===== src/rtl/vram_write_arbiter.sv =====
// vram_write_arbiter: two-requester VRAM write arbiter (capture, overlay) with
// a starvation guard for the overlay port, out-of-range drop counter, and
// frame-sync driven bank toggle.
// Optional frame clear engine enabled by defining VRAM_WRITE_ARBITER_CLEAR_EN.
//
// state    | meaning
// ---------+------------------------------------------------------------
// ST_IDLE  | arbitrate capture/overlay requests, frame sync toggles bank
// ST_CLEAR | fill addresses 0..DEPTH-1 with the latched clear colour
module vram_write_arbiter #(
  parameter int ADDR_WIDTH   = 15,
  parameter int DATA_WIDTH   = 8,
  parameter int DEPTH        = 23040,
  parameter int STARVE_LIMIT = 16
) (
  input  logic                  i_clk,
  input  logic                  i_rstN,
  input  logic                  i_capValid,
  input  logic [ADDR_WIDTH-1:0] i_capAddr,
  input  logic [DATA_WIDTH-1:0] i_capData,
  output logic                  o_capReady,
  input  logic                  i_ovlValid,
  input  logic [ADDR_WIDTH-1:0] i_ovlAddr,
  input  logic [DATA_WIDTH-1:0] i_ovlData,
  output logic                  o_ovlReady,
  input  logic                  i_clearStart,
  input  logic [DATA_WIDTH-1:0] i_clearColor,
  input  logic                  i_frameSync,
  output logic                  o_vramWriteEnable,
  output logic [ADDR_WIDTH-1:0] o_vramWriteAddr,
  output logic [DATA_WIDTH-1:0] o_vramDataOut,
  output logic                  o_clearBusy,
  output logic                  o_writeBank,
  output logic [7:0]            o_dropCount
);

  localparam int SW = $clog2(STARVE_LIMIT + 1);
  localparam logic [SW-1:0]       LP_STARVE_MAX = SW'(STARVE_LIMIT);
  localparam logic [ADDR_WIDTH:0] LP_DEPTH      = (ADDR_WIDTH + 1)'(DEPTH);

  logic                  w_idle;
  logic                  w_starved;
  logic                  w_cap_grant;
  logic                  w_ovl_grant;
  logic                  w_xfer;
  logic [ADDR_WIDTH-1:0] w_addr;
  logic [DATA_WIDTH-1:0] w_data;
  logic                  w_oob;

  logic [SW-1:0]         r_starve;
  logic                  r_we;
  logic [ADDR_WIDTH-1:0] r_addr;
  logic [DATA_WIDTH-1:0] r_data;
  logic [7:0]            r_drop;
  logic                  r_bank;

`ifdef VRAM_WRITE_ARBITER_CLEAR_EN
  localparam logic [ADDR_WIDTH-1:0] LP_LAST = ADDR_WIDTH'(DEPTH - 1);

  typedef enum logic {ST_IDLE, ST_CLEAR} state_t;
  state_t                r_state;
  state_t                w_state_nxt;
  logic [ADDR_WIDTH-1:0] r_clr_addr;
  logic [DATA_WIDTH-1:0] r_clr_color;
  logic                  r_pend;

  // state register
  always_ff @(posedge i_clk or negedge i_rstN) begin
    if (!i_rstN) r_state <= ST_IDLE;
    else         r_state <= w_state_nxt;
  end

  // next state: start a clear from idle, leave after the last address
  always_comb begin
    w_state_nxt = r_state;
    case (r_state)
      ST_IDLE:  if (i_clearStart) w_state_nxt = ST_CLEAR;
      ST_CLEAR: if (r_clr_addr == LP_LAST) w_state_nxt = ST_IDLE;
      default:  w_state_nxt = ST_IDLE;
    endcase
  end

  // clear address walker and colour latched at start
  always_ff @(posedge i_clk or negedge i_rstN) begin
    if (!i_rstN) begin
      r_clr_addr  <= '0;
      r_clr_color <= '0;
    end else if (r_state == ST_IDLE) begin
      if (i_clearStart) begin
        r_clr_addr  <= '0;
        r_clr_color <= i_clearColor;
      end
    end else begin
      r_clr_addr <= r_clr_addr + 1'b1;
    end
  end

  // bank toggle; syncs arriving during a clear collapse into one deferred toggle
  always_ff @(posedge i_clk or negedge i_rstN) begin
    if (!i_rstN) begin
      r_bank <= 1'b0;
      r_pend <= 1'b0;
    end else if (r_state == ST_CLEAR) begin
      if (i_frameSync) r_pend <= 1'b1;
    end else if (i_frameSync || r_pend) begin
      r_bank <= ~r_bank;
      r_pend <= 1'b0;
    end
  end

  assign w_idle      = (r_state == ST_IDLE);
  assign o_clearBusy = (r_state == ST_CLEAR);
`else
  logic w_unused_clear;
  assign w_unused_clear = ^{i_clearStart, i_clearColor};

  // bank toggles on every frame sync
  always_ff @(posedge i_clk or negedge i_rstN) begin
    if (!i_rstN)          r_bank <= 1'b0;
    else if (i_frameSync) r_bank <= ~r_bank;
  end

  assign w_idle      = 1'b1;
  assign o_clearBusy = 1'b0;
`endif

  // capture has priority unless the overlay has waited STARVE_LIMIT cycles;
  // readies are gated by reset so nothing is accepted while held in reset
  assign w_starved   = (r_starve == LP_STARVE_MAX);
  assign w_ovl_grant = i_rstN & w_idle & i_ovlValid & (~i_capValid | w_starved);
  assign w_cap_grant = i_rstN & w_idle & i_capValid & ~w_ovl_grant;
  assign w_xfer      = w_cap_grant | w_ovl_grant;
  assign w_addr      = w_ovl_grant ? i_ovlAddr : i_capAddr;
  assign w_data      = w_ovl_grant ? i_ovlData : i_capData;
  assign w_oob       = ({1'b0, w_addr} >= LP_DEPTH);

  // overlay starvation counter
  always_ff @(posedge i_clk or negedge i_rstN) begin
    if (!i_rstN)                         r_starve <= '0;
    else if (w_ovl_grant || !i_ovlValid) r_starve <= '0;
    else if (!w_starved)                 r_starve <= r_starve + 1'b1;
  end

  // registered VRAM write port: clear writes or accepted in-range requests
  always_ff @(posedge i_clk or negedge i_rstN) begin
    if (!i_rstN) begin
      r_we   <= 1'b0;
      r_addr <= '0;
      r_data <= '0;
`ifdef VRAM_WRITE_ARBITER_CLEAR_EN
    end else if (!w_idle) begin
      r_we   <= 1'b1;
      r_addr <= r_clr_addr;
      r_data <= r_clr_color;
`endif
    end else if (w_xfer) begin
      r_we   <= ~w_oob;
      r_addr <= w_addr;
      r_data <= w_data;
    end else begin
      r_we   <= 1'b0;
    end
  end

  // saturating count of accepted out-of-range writes
  always_ff @(posedge i_clk or negedge i_rstN) begin
    if (!i_rstN)                                 r_drop <= '0;
    else if (w_xfer && w_oob && r_drop != 8'hFF) r_drop <= r_drop + 8'd1;
  end

  assign o_capReady        = w_cap_grant;
  assign o_ovlReady        = w_ovl_grant;
  assign o_vramWriteEnable = r_we;
  assign o_vramWriteAddr   = r_addr;
  assign o_vramDataOut     = r_data;
  assign o_writeBank       = r_bank;
  assign o_dropCount       = r_drop;

endmodule

===== config.mk =====
export PLATFORM = ihp-sg13g2
export DESIGN_NAME = vram_write_arbiter
export DESIGN_NICKNAME = d
export VERILOG_FILES = /design/src/rtl/vram_write_arbiter.sv
export SDC_FILE = /design/constraint.sdc
export NUM_CORES = 1
export LEC_CHECK = 0
export ABC_CLOCK_PERIOD_IN_PS = 1130
export BUFFER_PORTS_ARGS = -buffer_cell sg13g2_buf_1
export CAP_MARGIN = 20
export CELL_PAD_IN_SITES_DETAIL_PLACEMENT = 1
export CELL_PAD_IN_SITES_GLOBAL_PLACEMENT = 1
export CORE_MARGIN = 24
export CORE_UTILIZATION = 35
export DETAILED_ROUTE_END_ITERATION = 8
export PLACE_DENSITY = 0.85
export SYNTH_ARGS = -nofsm -noshare
export SYNTH_HDL_FRONTEND = slang
export SYNTH_SLANG_ARGS = --single-unit

===== constraint.sdc =====
create_clock -name i_clk -period 1.13 [get_ports i_clk]
set_input_delay 0.113 -clock i_clk [delete_from_list [all_inputs] [get_ports i_clk]]
set_output_delay 0.113 -clock i_clk [all_outputs]
set_load 0.1 [all_outputs]

==> impl_metrics.sql, run 1 <==
INSERT INTO impl_metrics (metric_group, metric, value, unit) VALUES
('floorplanning', 'core_area', '10100', 'um^2'),
('worst_setup_path', 'reg2reg_from', 'r_starve[1]$_DFFE_PN0P_', ''),
('global_routing', 'vias_in_the_first_global_route', '1871', ''),
('sta', 'timing_worst_slew_pin_value', '443', 'ps'),
('cts', 'clock-sinks', '38', ''),
('synthesis', 'netlist_instances', '170', ''),
('sta', 'finalHoldViolations', '0', ''),
('worst_setup_path', 'critPathCaptureType', 'flip-flop', ''),
('synthesis', 'synthDominantAreaCellType', 'sg13g2_dfrbpq_1', ''),
('routing', 'drt_iter0_drc', '111', ''),
('final_layout', 'post_route_utilization', '0.480', ''),
('synthesis', 'syn_nets', '230', ''),
('worst_setup_path', 'crit_chain', 'nand2b_2 -> buf_2 -> nor3_2 -> a221oi_1 -> buf_4 -> nor4_2 -> mux2_1', ''),
('hold_path', 'startpoint_of_the_worst_hold_path', 'i_frameSync', ''),
('synthesis', 'postSynth.topFlopCell', 'sg13g2_dfrbpq_1', ''),
('pwr', 'power-per-cell-area', '867', 'nW/um^2'),
('global_routing', 'global_route.overflow_total', '0', ''),
('cts', 'clock_tree.buffer_depth', '2', ''),
('global_routing', 'pin_count_of_the_biggest_net_entering_global_routing', '9', ''),
('routing', 'routed_wire_length_per_instance', '32.2', 'um'),
('sta', 'setup_viol', '33', ''),
('worst_setup_path', 'worstSetupPathType', 'flip-flop to flip-flop', ''),
('synthesis', 'mappedNetlistArea', '3720', 'um^2'),
('run_status', 'failed_checks', 'setup timing', ''),
('pwr', 'power.ir.vdd_worst', '6710', 'uV'),
('sta', 'final_period_minus_worst_setup_slack', '1240', 'ps'),
('pwr', 'leakagePower', '324', 'nW'),
('floorplanning', 'floorplan.io_pins', '96', ''),
('floorplanning', 'start_util', '0.368', ''),
('sta', 'timing.max_slew.rel_slack', '0.823', ''),
('routing', 'drc_errors', '0', ''),
('global_routing', 'groute.usage.overall', '0.0581', ''),
('cts', 'hold_buffers', '0', ''),
('hold_path', 'worstHoldPathType', 'input pin to flip-flop', ''),
('final_layout', 'layout.nets', '355', ''),
('synthesis', 'ys_seq_area_frac', '0.501', ''),
('place', 'numPortBuffers', '85', ''),
('worst_setup_path', 'worst_path_max_stage_delay', '190', 'ps'),
('floorplanning', 'die_h', '151', 'um'),
('sta', 'fmaxAchievable', '805', 'MHz'),
('synthesis', 'synthTopCellsByCount', 'sg13g2_mux2_1 (52), sg13g2_dfrbpq_1 (38), sg13g2_nand2_1 (11)', ''),
('floorplanning', 'overall_die_width', '151', 'um'),
('routing', 'postRouteWirelength', '9.62', 'mm'),
('place', 'detailed_place.area', '4580', 'um^2'),
('cts', 'clk_latency', '220', 'ps'),
('global_routing', 'grt_antenna_before_repair', '0', ''),
('synthesis', 'synthesis.area_per_instance', '21.9', 'um^2'),
('global_routing', 'grt_first_pass_wirelength', '14.1', 'mm'),
('floorplanning', 'fp-row-count', '26', ''),
('floorplanning', 'inserted_tap_cell_count', '0', ''),
('cts', 'clkTransAtPathRegs', '50', 'ps'),
('cts', 'ctsHtreeMaxLevel', '3', ''),
('run_status', 'run_status', 'finished, violations left', ''),
('routing', 'wire_length_on_metal2', '5.51', 'mm'),
('sta', 'setup_ws', '-112', 'ps'),
('sta', 'timing.clock.skew', '7.29', 'ps'),
('synthesis', 'synth-seq-cells', '38', ''),
('routing', 'routed-wl-metal3', '3.97', 'mm'),
('worst_setup_path', 'crit_slowest_cell', 'sg13g2_mux2_1', ''),
('sta', 'grt_setup_unrepaired', 'yes', ''),
('worst_setup_path', 'worstPathRequired', '1240', 'ps'),
('worst_setup_path', 'cp.arrival', '1350', 'ps'),
('synthesis', 'yosysMostFrequentCell', 'sg13g2_mux2_1', ''),
('place', 'gp_congestion', '0.539', ''),
('synthesis', 'yosys.cell_types.count', '29', ''),
('routing', 'routed_via_density', '5.72', ''),
('cts', 'cts_buffers', '9', ''),
('cts', 'cts-root-buf', 'sg13g2_buf_4', ''),
('worst_setup_path', 'critPathLaunchType', 'flip-flop', ''),
('routing', 'drt_pass1_iterations', '4', ''),
('routing', 'vias', '1709', '');
-- routing by layer --
metal,GRT usage,vias up,part of all wire
Metal1,-,898,-
Metal2,0.156,793,0.57
Metal3,0.0839,18,0.41
Metal4,0.00123,0,0.015
Metal5,0,-,0
-- repair_timing --
action	CTS	global route
pin swaps	8	5
endpoints found under the setup margin	33	33
resized for setup	2	5
setup buffers	2	3
hold endpoints to repair	0	0
-- layout by cell type, fill, tap and decap left out, types with 5 or more instances in the layout --
master and instances:
sg13g2_nand3_1 5, sg13g2_nand2_1 11, sg13g2_dfrbpq_2 5, sg13g2_dfrbpq_1 33, sg13g2_buf_4 11, sg13g2_buf_2 10
sg13g2_nor2_1 6, sg13g2_inv_1 6, sg13g2_nor4_2 7, sg13g2_buf_1 110, sg13g2_mux2_1 52
-- state kept, by name (all words and copies together) (netlist names) --
signal,count
r_starve,5
o_dropCount,8
o_vramWriteEnable,1
o_vramDataOut,8
o_vramWriteAddr,15
o_writeBank,1
-- through the flow --
stage | power (W) | setup WS, ps | TNS, ps | std cells
6_report | 0.00420 | -112 | -1540 | 299
5_1_grt | 0.00437 | -177 | -3850 | 299
4_1_cts | 0.00422 | -102 | -1670 | 296
3_5_place_dp | 0.00356 | -162 | -2710 | 279
3_3_place_gp | 0.00353 | -61.4 | -1470 | 279
2_1_floorplan | 0.00325 | -41.9 | -290 | 170
-- worst paths after layout --
kind,end,slack (ps),cells after the start
hold / removal,o_writeBank$_DFFE_PN0P_,40,2
hold reg to reg,o_writeBank$_DFFE_PN0P_,280,1
max in group asynchronous,o_vramDataOut[6]$_DFFE_PN0P_,450,4
setup / recovery,o_dropCount[3]$_DFFE_PN0P_,-110,7
setup reg to reg,o_dropCount[3]$_DFFE_PN0P_,-110,7
min in group asynchronous,o_vramDataOut[3]$_DFFE_PN0P_,380,3
-- critical path: cells and delay by family, from the launching register on --
family | cells | cell delay, ps
simple gates | 3 | 420
buf+inv | 2 | 230
mux | 1 | 190
flops | 1 | 180
compound gates | 1 | 110
-- area by class of cell --
class,count,area [um^2]
sequential,38,1870
inverter,4,21.8
tie,1,7.26
clock inverter,2,10.9
clock buffer,13,160
timing repair buffer,124,1070
multi-input combinational,117,1700
fill,702,5250
-- power breakdown --
| part | total [W] | internal, W | switching (W) |
|---|---|---|---|
| sequential | 0.00220 | 0.00210 | 0.000103 |
| combinational | 0.00135 | 0.000326 | 0.00102 |
| clock | 0.000651 | 0.000337 | 0.000314 |
| total | 0.00420 | 0.00276 | 0.00144 |
-- logic make-up (layout without fill, tap and decap cells) --
kind of cell,count (synthesis),count (layout),share of synthesized area
AO/OA/AOI/OAI,8,8,0.0234
XOR/XNOR,5,5,0.0195
buffers and inverters,14,143,0.0420
flip-flops,38,38,0.501
multiplexers,52,52,0.254
other,1,1,0.00195
AND/OR/NAND/NOR,52,52,0.158
No activity file was read; power rests on OpenSTA's default activity.
==> run 2, diff against run 1 <==
Settings changed: MAX_ROUTING_LAYER set to Metal4.
==> run 2 against run 1 <==
  * The run still ends with setup timing unresolved
  * Critical path depth stayed put
  * Power barely moved
  * Cell count unchanged
  * Non-clock buffer count unchanged
  * Sequential share of layout area unchanged
  * Maximum frequency decreased by 0.14%
  * Wire length grew 0.12%
  * Sequential power barely moved
  * Design area is the same
  * First-iteration DRC count fell by 18%
  * Critical path type unchanged
  * Largest cell class unchanged
==> impl_metrics.sql, run 2 (same netlist as run 1, synthesis figures left out) <==
INSERT INTO impl_metrics (metric_group, metric, value, unit) VALUES
('sta', 'setup_viol', '33', ''),
('floorplanning', 'inserted_tap_cell_count', '0', ''),
('final_layout', 'largest_register_ff_count', '15', ''),
('routing', 'drt_iter0_drc', '91', ''),
('routing', 'postRouteWirelength', '9.64', 'mm'),
('sta', 'timing.clock.skew', '6.53', 'ps'),
('floorplanning', 'floorplan.io_pins', '96', ''),
('final_layout', 'antennaDiodeCount', '0', ''),
('final_layout', 'most-common-layout-cells', 'sg13g2_buf_1 (110), sg13g2_mux2_1 (52), sg13g2_dfrbpq_1 (33)', ''),
('routing', 'vias', '1702', ''),
('run_status', 'run_status', 'finished, violations left', ''),
('flow_run', 'maximum_capacitance_violations', '0', ''),
('worst_setup_path', 'crit_end', 'o_dropCount[3]$_DFFE_PN0P_', ''),
('routing', 'postRouteAntennaNets', '0', ''),
('sta', 'timing.final.crit_share', '1.10', ''),
('routing', 'topRoutingLayerUsed', 'Metal4', ''),
('global_routing', 'groute.usage.overall', '0.0805', ''),
('cts', 'clkTransAtPathRegs', '40', 'ps'),
('worst_setup_path', 'worstPathRequired', '1240', 'ps'),
('final_layout', 'post_route_utilization', '0.480', ''),
('sta', 'drv_fanout', '0', ''),
('routing', 'wire_length_on_metal2', '5.47', 'mm'),
('routing', 'drc_errors', '0', ''),
('sta', 'fmaxAchievable', '804', 'MHz'),
('hold_path', 'worstHoldPathType', 'input pin to flip-flop', ''),
('worst_setup_path', 'top_family_by_delay_on_critical_path', 'simple AND/OR/NAND/NOR gates', ''),
('final_layout', 'layout.cell_area.non_filler', '4850', 'um^2'),
('worst_setup_path', 'reg2reg_setup_slack', '-110', 'ps'),
('worst_setup_path', 'reg2reg_from', 'r_starve[1]$_DFFE_PN0P_', ''),
('cts', 'clock_tree.buffer_depth', '2', ''),
('routing', 'dr_wl_metal4', '182', 'um'),
('place', 'detailed_place_hpwl', '7.94', 'mm'),
('cts', 'clk_latency', '220', 'ps'),
('worst_setup_path', 'crit_slowest_cell', 'sg13g2_mux2_1', ''),
('floorplanning', 'start_util', '0.368', ''),
('place', 'numPortBuffers', '85', ''),
('global_routing', 'vias_in_the_first_global_route', '1886', ''),
('sta', 'final-max-slew-violation-count', '0', ''),
('place', 'post-place-ws', '-162', 'ps'),
('routing', 'routed_via_density', '5.69', ''),
('sta', 'final_period_minus_worst_setup_slack', '1240', 'ps'),
('final_layout', 'regArea', '1870', 'um^2'),
('floorplanning', 'die_h', '151', 'um'),
('cts', 'clock-sinks', '38', ''),
('final_layout', 'filler_cell_count', '702', ''),
('final_layout', 'synthToLayoutAreaGrowth', '30.5', '%'),
('worst_setup_path', 'cp.arrival', '1360', 'ps'),
('sta', 'timing.max_slew.rel_slack', '0.822', ''),
('final_layout', 'final_common_cell', 'sg13g2_buf_1', ''),
('floorplanning', 'core_area', '10100', 'um^2'),
('routing', 'drt_pass1_iterations', '4', ''),
('cts', 'cts-root-buf', 'sg13g2_buf_4', ''),
('floorplanning', 'overall_die_width', '151', 'um'),
('pwr', 'leakagePower', '324', 'nW'),
('global_routing', 'global_route.overflow_total', '0', ''),
('final_layout', 'multi_input_gate_area_in_the_final_layout', '1700', 'um^2'),
('worst_setup_path', 'worstReg2RegEnd', 'o_dropCount[3]$_DFFE_PN0P_', ''),
('sta', 'fin_setup_tns', '-1590', 'ps'),
('pwr', 'power-per-cell-area', '866', 'nW/um^2'),
('routing', 'routed_wire_length_per_instance', '32.2', 'um'),
('worst_setup_path', 'critPathCaptureType', 'flip-flop', ''),
('floorplanning', 'fp-row-count', '26', ''),
('sta', 'setup_ws', '-113', 'ps'),
('worst_setup_path', 'crit_chain', 'nand2b_2 -> buf_2 -> nor3_2 -> a221oi_1 -> buf_4 -> nor4_2 -> mux2_1', ''),
('cts', 'cts_buffers', '9', ''),
('sta', 'hold-worst-slack', '39.9', 'ps'),
('worst_setup_path', 'stages_on_the_worst_setup_path', '7', ''),
('floorplanning', 'design.die.area', '22800', 'um^2'),
('sta', 'grt_setup_unrepaired', 'yes', ''),
('final_layout', 'final_layout_size_suffix_gt1_frac', '0.157', ''),
('global_routing', 'pin_count_of_the_biggest_net_entering_global_routing', '9', ''),
('cts', 'tritoncts', 'built', ''),
('cts', 'ctsHtreeMaxLevel', '3', ''),
('worst_setup_path', 'worstSetupPathType', 'flip-flop to flip-flop', ''),
('worst_setup_path', 'cp.buffers_inverters', '2', ''),
('global_routing', 'grt_first_pass_wirelength', '14.1', 'mm'),
('worst_setup_path', 'r2r_cells', '7', ''),
('place', 'detailed_place.area', '4580', 'um^2'),
('sta', 'finalHoldViolations', '0', ''),
('worst_setup_path', 'critPathLaunchType', 'flip-flop', ''),
('global_routing', 'grt_antenna_before_repair', '0', ''),
('run_status', 'failed_checks', 'setup timing', ''),
('final_layout', 'layout.nets', '355', ''),
('pwr', 'power.ir.vdd_worst', '6710', 'uV'),
('sta', 'timing_worst_slew_pin_value', '445', 'ps'),
('worst_setup_path', 'worst_path_max_stage_delay', '190', 'ps'),
('worst_setup_path', 'startpoint', 'r_starve[1]$_DFFE_PN0P_', ''),
('routing', 'routed-wl-metal3', '3.98', 'mm'),
('worst_setup_path', 'critical_path_maximum_fanout', '8', ''),
('place', 'gp_congestion', '0.670', '');
[run 2: metal layers]
| layer | GRT usage | vias up |
|---|---|---|
| Metal3 | 0.0841 | 20 |
| Metal1 | - | 899 |
| Metal5 | - | - |
| Metal4 | 0.00123 | 0 |
| Metal2 | 0.155 | 783 |
[run 2: through the flow]
stage                     total power (W)  instances
final                             0.00420        299
after global routing              0.00437        299
after CTS                         0.00422        296
after detailed placement          0.00356        279
after global placement            0.00353        279
after floorplan                   0.00325        170
[run 2: area by class of cell]
type	instances	area share
Sequential cell	38	0.386
Multi-Input combinational cell	117	0.351
Timing Repair Buffer	124	0.222
Clock buffer	13	0.0329
Inverter	4	0.00449
Clock inverter	2	0.00225
Tie cell	1	0.00150
[run 2: timing repair]
item / in CTS / in global routing
hold endpoints to repair: 0 / 0
pin swaps: 8 / 5
hold buffers: 0 / 0
setup endpoints to repair: 33 / 33
gates resized for setup: 2 / 5
setup buffers: 2 / 3
[run 2: worst min-delay path by stage]
stage                     start                      end  slack [ps]  cells after the start
finish              i_frameSync  o_writeBank$_DFFE_PN0P_          40                      2
global route        i_frameSync  o_writeBank$_DFFE_PN0P_          20                      2
CTS                 i_frameSync  o_writeBank$_DFFE_PN0P_          30                      2
detailed placement  i_frameSync  o_writeBank$_DFFE_PN0P_         270                      2
global placement    i_frameSync  o_writeBank$_DFFE_PN0P_         270                      2
floorplan           i_frameSync  o_writeBank$_DFFE_PN0P_         190                      1
[run 2: where the power goes]
part	internal [W]	switching, W	total, W
Combinational	0.000326	0.00102	0.00134
Sequential	0.00210	0.000101	0.00220
Clock	0.000337	0.000315	0.000652
Total	0.00276	0.00143	0.00420
==> run 3, diff against run 2 <==
Settings changed: CORE_ASPECT_RATIO set to 1.5, SETUP_SLACK_MARGIN set to 0.2.
==> run 3 against run 2 <==
  * The flow still finishes with violations (setup timing)
  * First-iteration DRC count decreased by 25%
  * Wire length decreased by 3.2%
  * Register-to-register slack about the same
  * Worst hold slack got worse by 6.3 ps
  * Sequential power about the same
  * Maximum frequency increased by 1.0%
  * Core utilization increased by 1.3 points
  * Via count decreased by 2.0%
  * Design area increased by 3.4%
  * Clock power increased by 0.9%
  * Critical endpoint is now o_dropCount[5]$_DFFE_PN0P_
  * Largest power group unchanged
==> impl_metrics.sql, run 3 (same netlist as run 1, synthesis figures left out) <==
INSERT INTO impl_metrics (metric_group, metric, value, unit) VALUES
('run_status', 'run_status', 'finished, violations left', ''),
('run_status', 'failed_checks', 'setup timing', ''),
('sta', 'finalHoldViolations', '0', ''),
('pwr', 'fin_total_pwr', '0.00428', 'W'),
('routing', 'routed_via_density', '5.52', ''),
('worst_setup_path', 'reg2reg_setup_slack', '-100', 'ps'),
('hold_path', 'startpoint_of_the_worst_hold_path', 'i_frameSync', ''),
('worst_setup_path', 'critical_path_maximum_fanout', '8', ''),
('routing', 'wire_length_on_metal2', '5.74', 'mm'),
('global_routing', 'grt_antenna_before_repair', '0', ''),
('global_routing', 'pin_count_of_the_biggest_net_entering_global_routing', '9', ''),
('worst_setup_path', 'cp.buffers_inverters', '2', ''),
('pwr', 'netSwitchingFraction', '0.334', ''),
('pwr', 'power_frac_seq', '0.511', ''),
('floorplanning', 'die_h', '174', 'um'),
('global_routing', 'grt_first_pass_wirelength', '13.7', 'mm'),
('final_layout', 'post_route_utilization', '0.493', ''),
('final_layout', 'largest_register_ff_count', '15', ''),
('cts', 'cts_buffers', '9', ''),
('cts', 'tritoncts', 'built', ''),
('final_layout', 'final_layout_size_suffix_gt1_frac', '0.255', ''),
('sta', 'drv_fanout', '0', ''),
('worst_setup_path', 'r2r_cells', '7', ''),
('worst_setup_path', 'critPathCaptureType', 'flip-flop', ''),
('worst_setup_path', 'top_family_by_delay_on_critical_path', 'simple AND/OR/NAND/NOR gates', ''),
('sta', 'timing.final.crit_share', '1.09', ''),
('floorplanning', 'floorplan.io_pins', '96', ''),
('sta', 'final_period_minus_worst_setup_slack', '1230', 'ps'),
('hold_path', 'min_path_cells', '2', ''),
('sta', 'grt_setup_unrepaired', 'yes', ''),
('routing', 'drt_pass1_iterations', '4', ''),
('worst_setup_path', 'worstPathRequired', '1240', 'ps'),
('pwr', 'cellInternalPower', '0.00285', 'W'),
('sta', 'setup_ws', '-101', 'ps'),
('cts', 'clk_latency', '220', 'ps'),
('floorplanning', 'start_util', '0.366', ''),
('worst_setup_path', 'worstSetupPathType', 'flip-flop to flip-flop', ''),
('floorplanning', 'design.die.area', '23000', 'um^2'),
('sta', 'fmaxAchievable', '812', 'MHz'),
('sta', 'final-max-slew-violation-count', '0', ''),
('routing', 'vias', '1668', ''),
('worst_setup_path', 'crit_chain', 'nand3b_1 -> or4_1 -> and4_1 -> buf_8 -> buf_2 -> nor4_2 -> mux2_1', ''),
('place', 'dp.cells', '279', ''),
('flow_run', 'maximum_capacitance_violations', '0', ''),
('worst_setup_path', 'reg2reg_from', 'r_starve[0]$_DFFE_PN0P_', ''),
('final_layout', 'final_common_cell', 'sg13g2_buf_1', ''),
('floorplanning', 'fp-row-count', '32', ''),
('final_layout', 'regArea', '1870', 'um^2'),
('worst_setup_path', 'worst_path_max_stage_delay', '240', 'ps'),
('routing', 'postRouteWirelength', '9.32', 'mm'),
('pwr', 'comb_power_share', '0.335', ''),
('floorplanning', 'inserted_tap_cell_count', '0', ''),
('cts', 'clkTransAtPathRegs', '40', 'ps'),
('sta', 'timing_worst_slew_pin_value', '427', 'ps'),
('hold_path', 'worstHoldPathType', 'input pin to flip-flop', ''),
('pwr', 'leakagePower', '324', 'nW'),
('pwr', 'power.ir.vdd_worst', '6960', 'uV'),
('global_routing', 'vias_in_the_first_global_route', '1832', ''),
('sta', 'timing.clock.skew', '6.26', 'ps'),
('sta', 'timing.max_slew.rel_slack', '0.830', ''),
('pwr', 'power-per-cell-area', '854', 'nW/um^2'),
('final_layout', 'filler_cell_count', '697', ''),
('place', 'gp_congestion', '0.682', ''),
('final_layout', 'antennaDiodeCount', '0', ''),
('final_layout', 'multi_input_gate_area_in_the_final_layout', '1720', 'um^2'),
('routing', 'drt_iter0_drc', '68', ''),
('worst_setup_path', 'cp.arrival', '1340', 'ps'),
('global_routing', 'groute.usage.overall', '0.0771', ''),
('final_layout', 'finalNonFillerCells', '302', ''),
('hold_path', 'min_to', 'o_writeBank$_DFFE_PN0P_', ''),
('worst_setup_path', 'critPathLaunchType', 'flip-flop', ''),
('routing', 'routed-wl-metal3', '3.39', 'mm'),
('cts', 'cts-root-buf', 'sg13g2_buf_4', ''),
('routing', 'postRouteAntennaNets', '0', ''),
('place', 'detailed_place_hpwl', '7.69', 'mm'),
('floorplanning', 'overall_die_width', '132', 'um'),
('pwr', 'power_dissipated_by_switching_net_loads', '0.00143', 'W'),
('sta', 'setup_viol', '26', ''),
('worst_setup_path', 'crit_slowest_cell', 'sg13g2_or4_1', ''),
('routing', 'drc_errors', '0', ''),
('global_routing', 'global_route.overflow_total', '0', ''),
('floorplanning', 'core_area', '10200', 'um^2'),
('place', 'numPortBuffers', '85', ''),
('cts', 'clock-sinks', '38', ''),
('cts', 'clock_tree.buffer_depth', '2', ''),
('pwr', 'clock_power_share', '0.154', ''),
('routing', 'dr_wl_metal4', '193', 'um'),
('worst_setup_path', 'worstReg2RegEnd', 'o_dropCount[5]$_DFFE_PN0P_', ''),
('cts', 'ctsHtreeMaxLevel', '3', ''),
('final_layout', 'layout.nets', '357', ''),
('final_layout', 'most-common-layout-cells', 'sg13g2_buf_1 (87), sg13g2_mux2_1 (52), sg13g2_dfrbpq_1 (32), sg13g2_buf_2 (32)', ''),
('final_layout', 'synthToLayoutAreaGrowth', '34.9', '%'),
('routing', 'routed_wire_length_per_instance', '30.9', 'um');
## run 3: changes by cell type in the layout (fill, tap and decap cells not counted)
| cell | change |
|---|---|
| sg13g2_buf_8 | +3 |
| sg13g2_dfrbpq_2 | +1 |
| sg13g2_nand2b_2 | +1 |
| sg13g2_buf_16 | +1 |
| sg13g2_buf_2 | +22 |
| sg13g2_nor2_1 | -2 |
| sg13g2_nor2_2 | +2 |
| sg13g2_dfrbpq_1 | -1 |
| sg13g2_buf_1 | -23 |
| sg13g2_nand2b_1 | -1 |
## run 3: final cells by class
type	count	share of cell area
clock buffer	14	0.0333
clock inverter	2	0.00217
sequential	38	0.374
timing repair buffer	126	0.243
multi-input combinational	117	0.343
inverter	4	0.00434
tie	1	0.00145
## run 3: routing by layer
metal,track usage,share of wire
Metal3,0.0723,0.36
Metal5,-,0
Metal2,0.159,0.62
Metal4,0.00158,0.021
## run 3: stage by stage
stage	hold slack (ps)	setup WS, ps	setup TNS (ps)	instance area (um^2)
floorplan	186	-41.9	-290	3750
global placement	265	-57.3	-367	4600
global route	6.57	-163	-3440	5010
finish	33.5	-101	-1270	5010
detailed placement	265	-100	-1480	4600
CTS	20.7	-88.0	-1180	4860
## run 3: what timing repair did
item / 4_1_cts / 5_1_grt
pin swaps: 6 / 5
endpoints found under the hold margin: 0 / 0
gates resized for setup: 5 / 32
setup endpoints to repair: 41 / 60
setup buffers: 4 / 3
hold buffers: 0 / 0
## run 3: how the worst max path moves through the flow
| stage | startpoint | to | slack [ps] | cells past startpoint |
|---|---|---|---|---|
| after floorplan | o_dropCount[1]$_DFFE_PN0P_ | o_dropCount[4]$_DFFE_PN0P_ | -40 | 5 |
| after global placement | i_ovlValid | o_dropCount[5]$_DFFE_PN0P_ | -60 | 7 |
| after detailed placement | i_ovlValid | o_dropCount[4]$_DFFE_PN0P_ | -100 | 7 |
| after CTS | r_starve[0]$_DFFE_PN0P_ | o_dropCount[4]$_DFFE_PN0P_ | -90 | 6 |
| after global routing | r_starve[1]$_DFFE_PN0P_ | o_dropCount[3]$_DFFE_PN0P_ | -160 | 6 |
| final | r_starve[0]$_DFFE_PN0P_ | o_dropCount[5]$_DFFE_PN0P_ | -100 | 7 |
## run 3: power groups by stage
stage | clock network [W] | logic, W | registers (W)
detailed placement | 0 | 0.00135 | 0.00221
global placement | 0 | 0.00134 | 0.00220
CTS | 0.000685 | 0.00138 | 0.00219
global route | 0.000746 | 0.00150 | 0.00221
finish | 0.000658 | 0.00143 | 0.00219
floorplan | 0 | 0.000283 | 0.00296
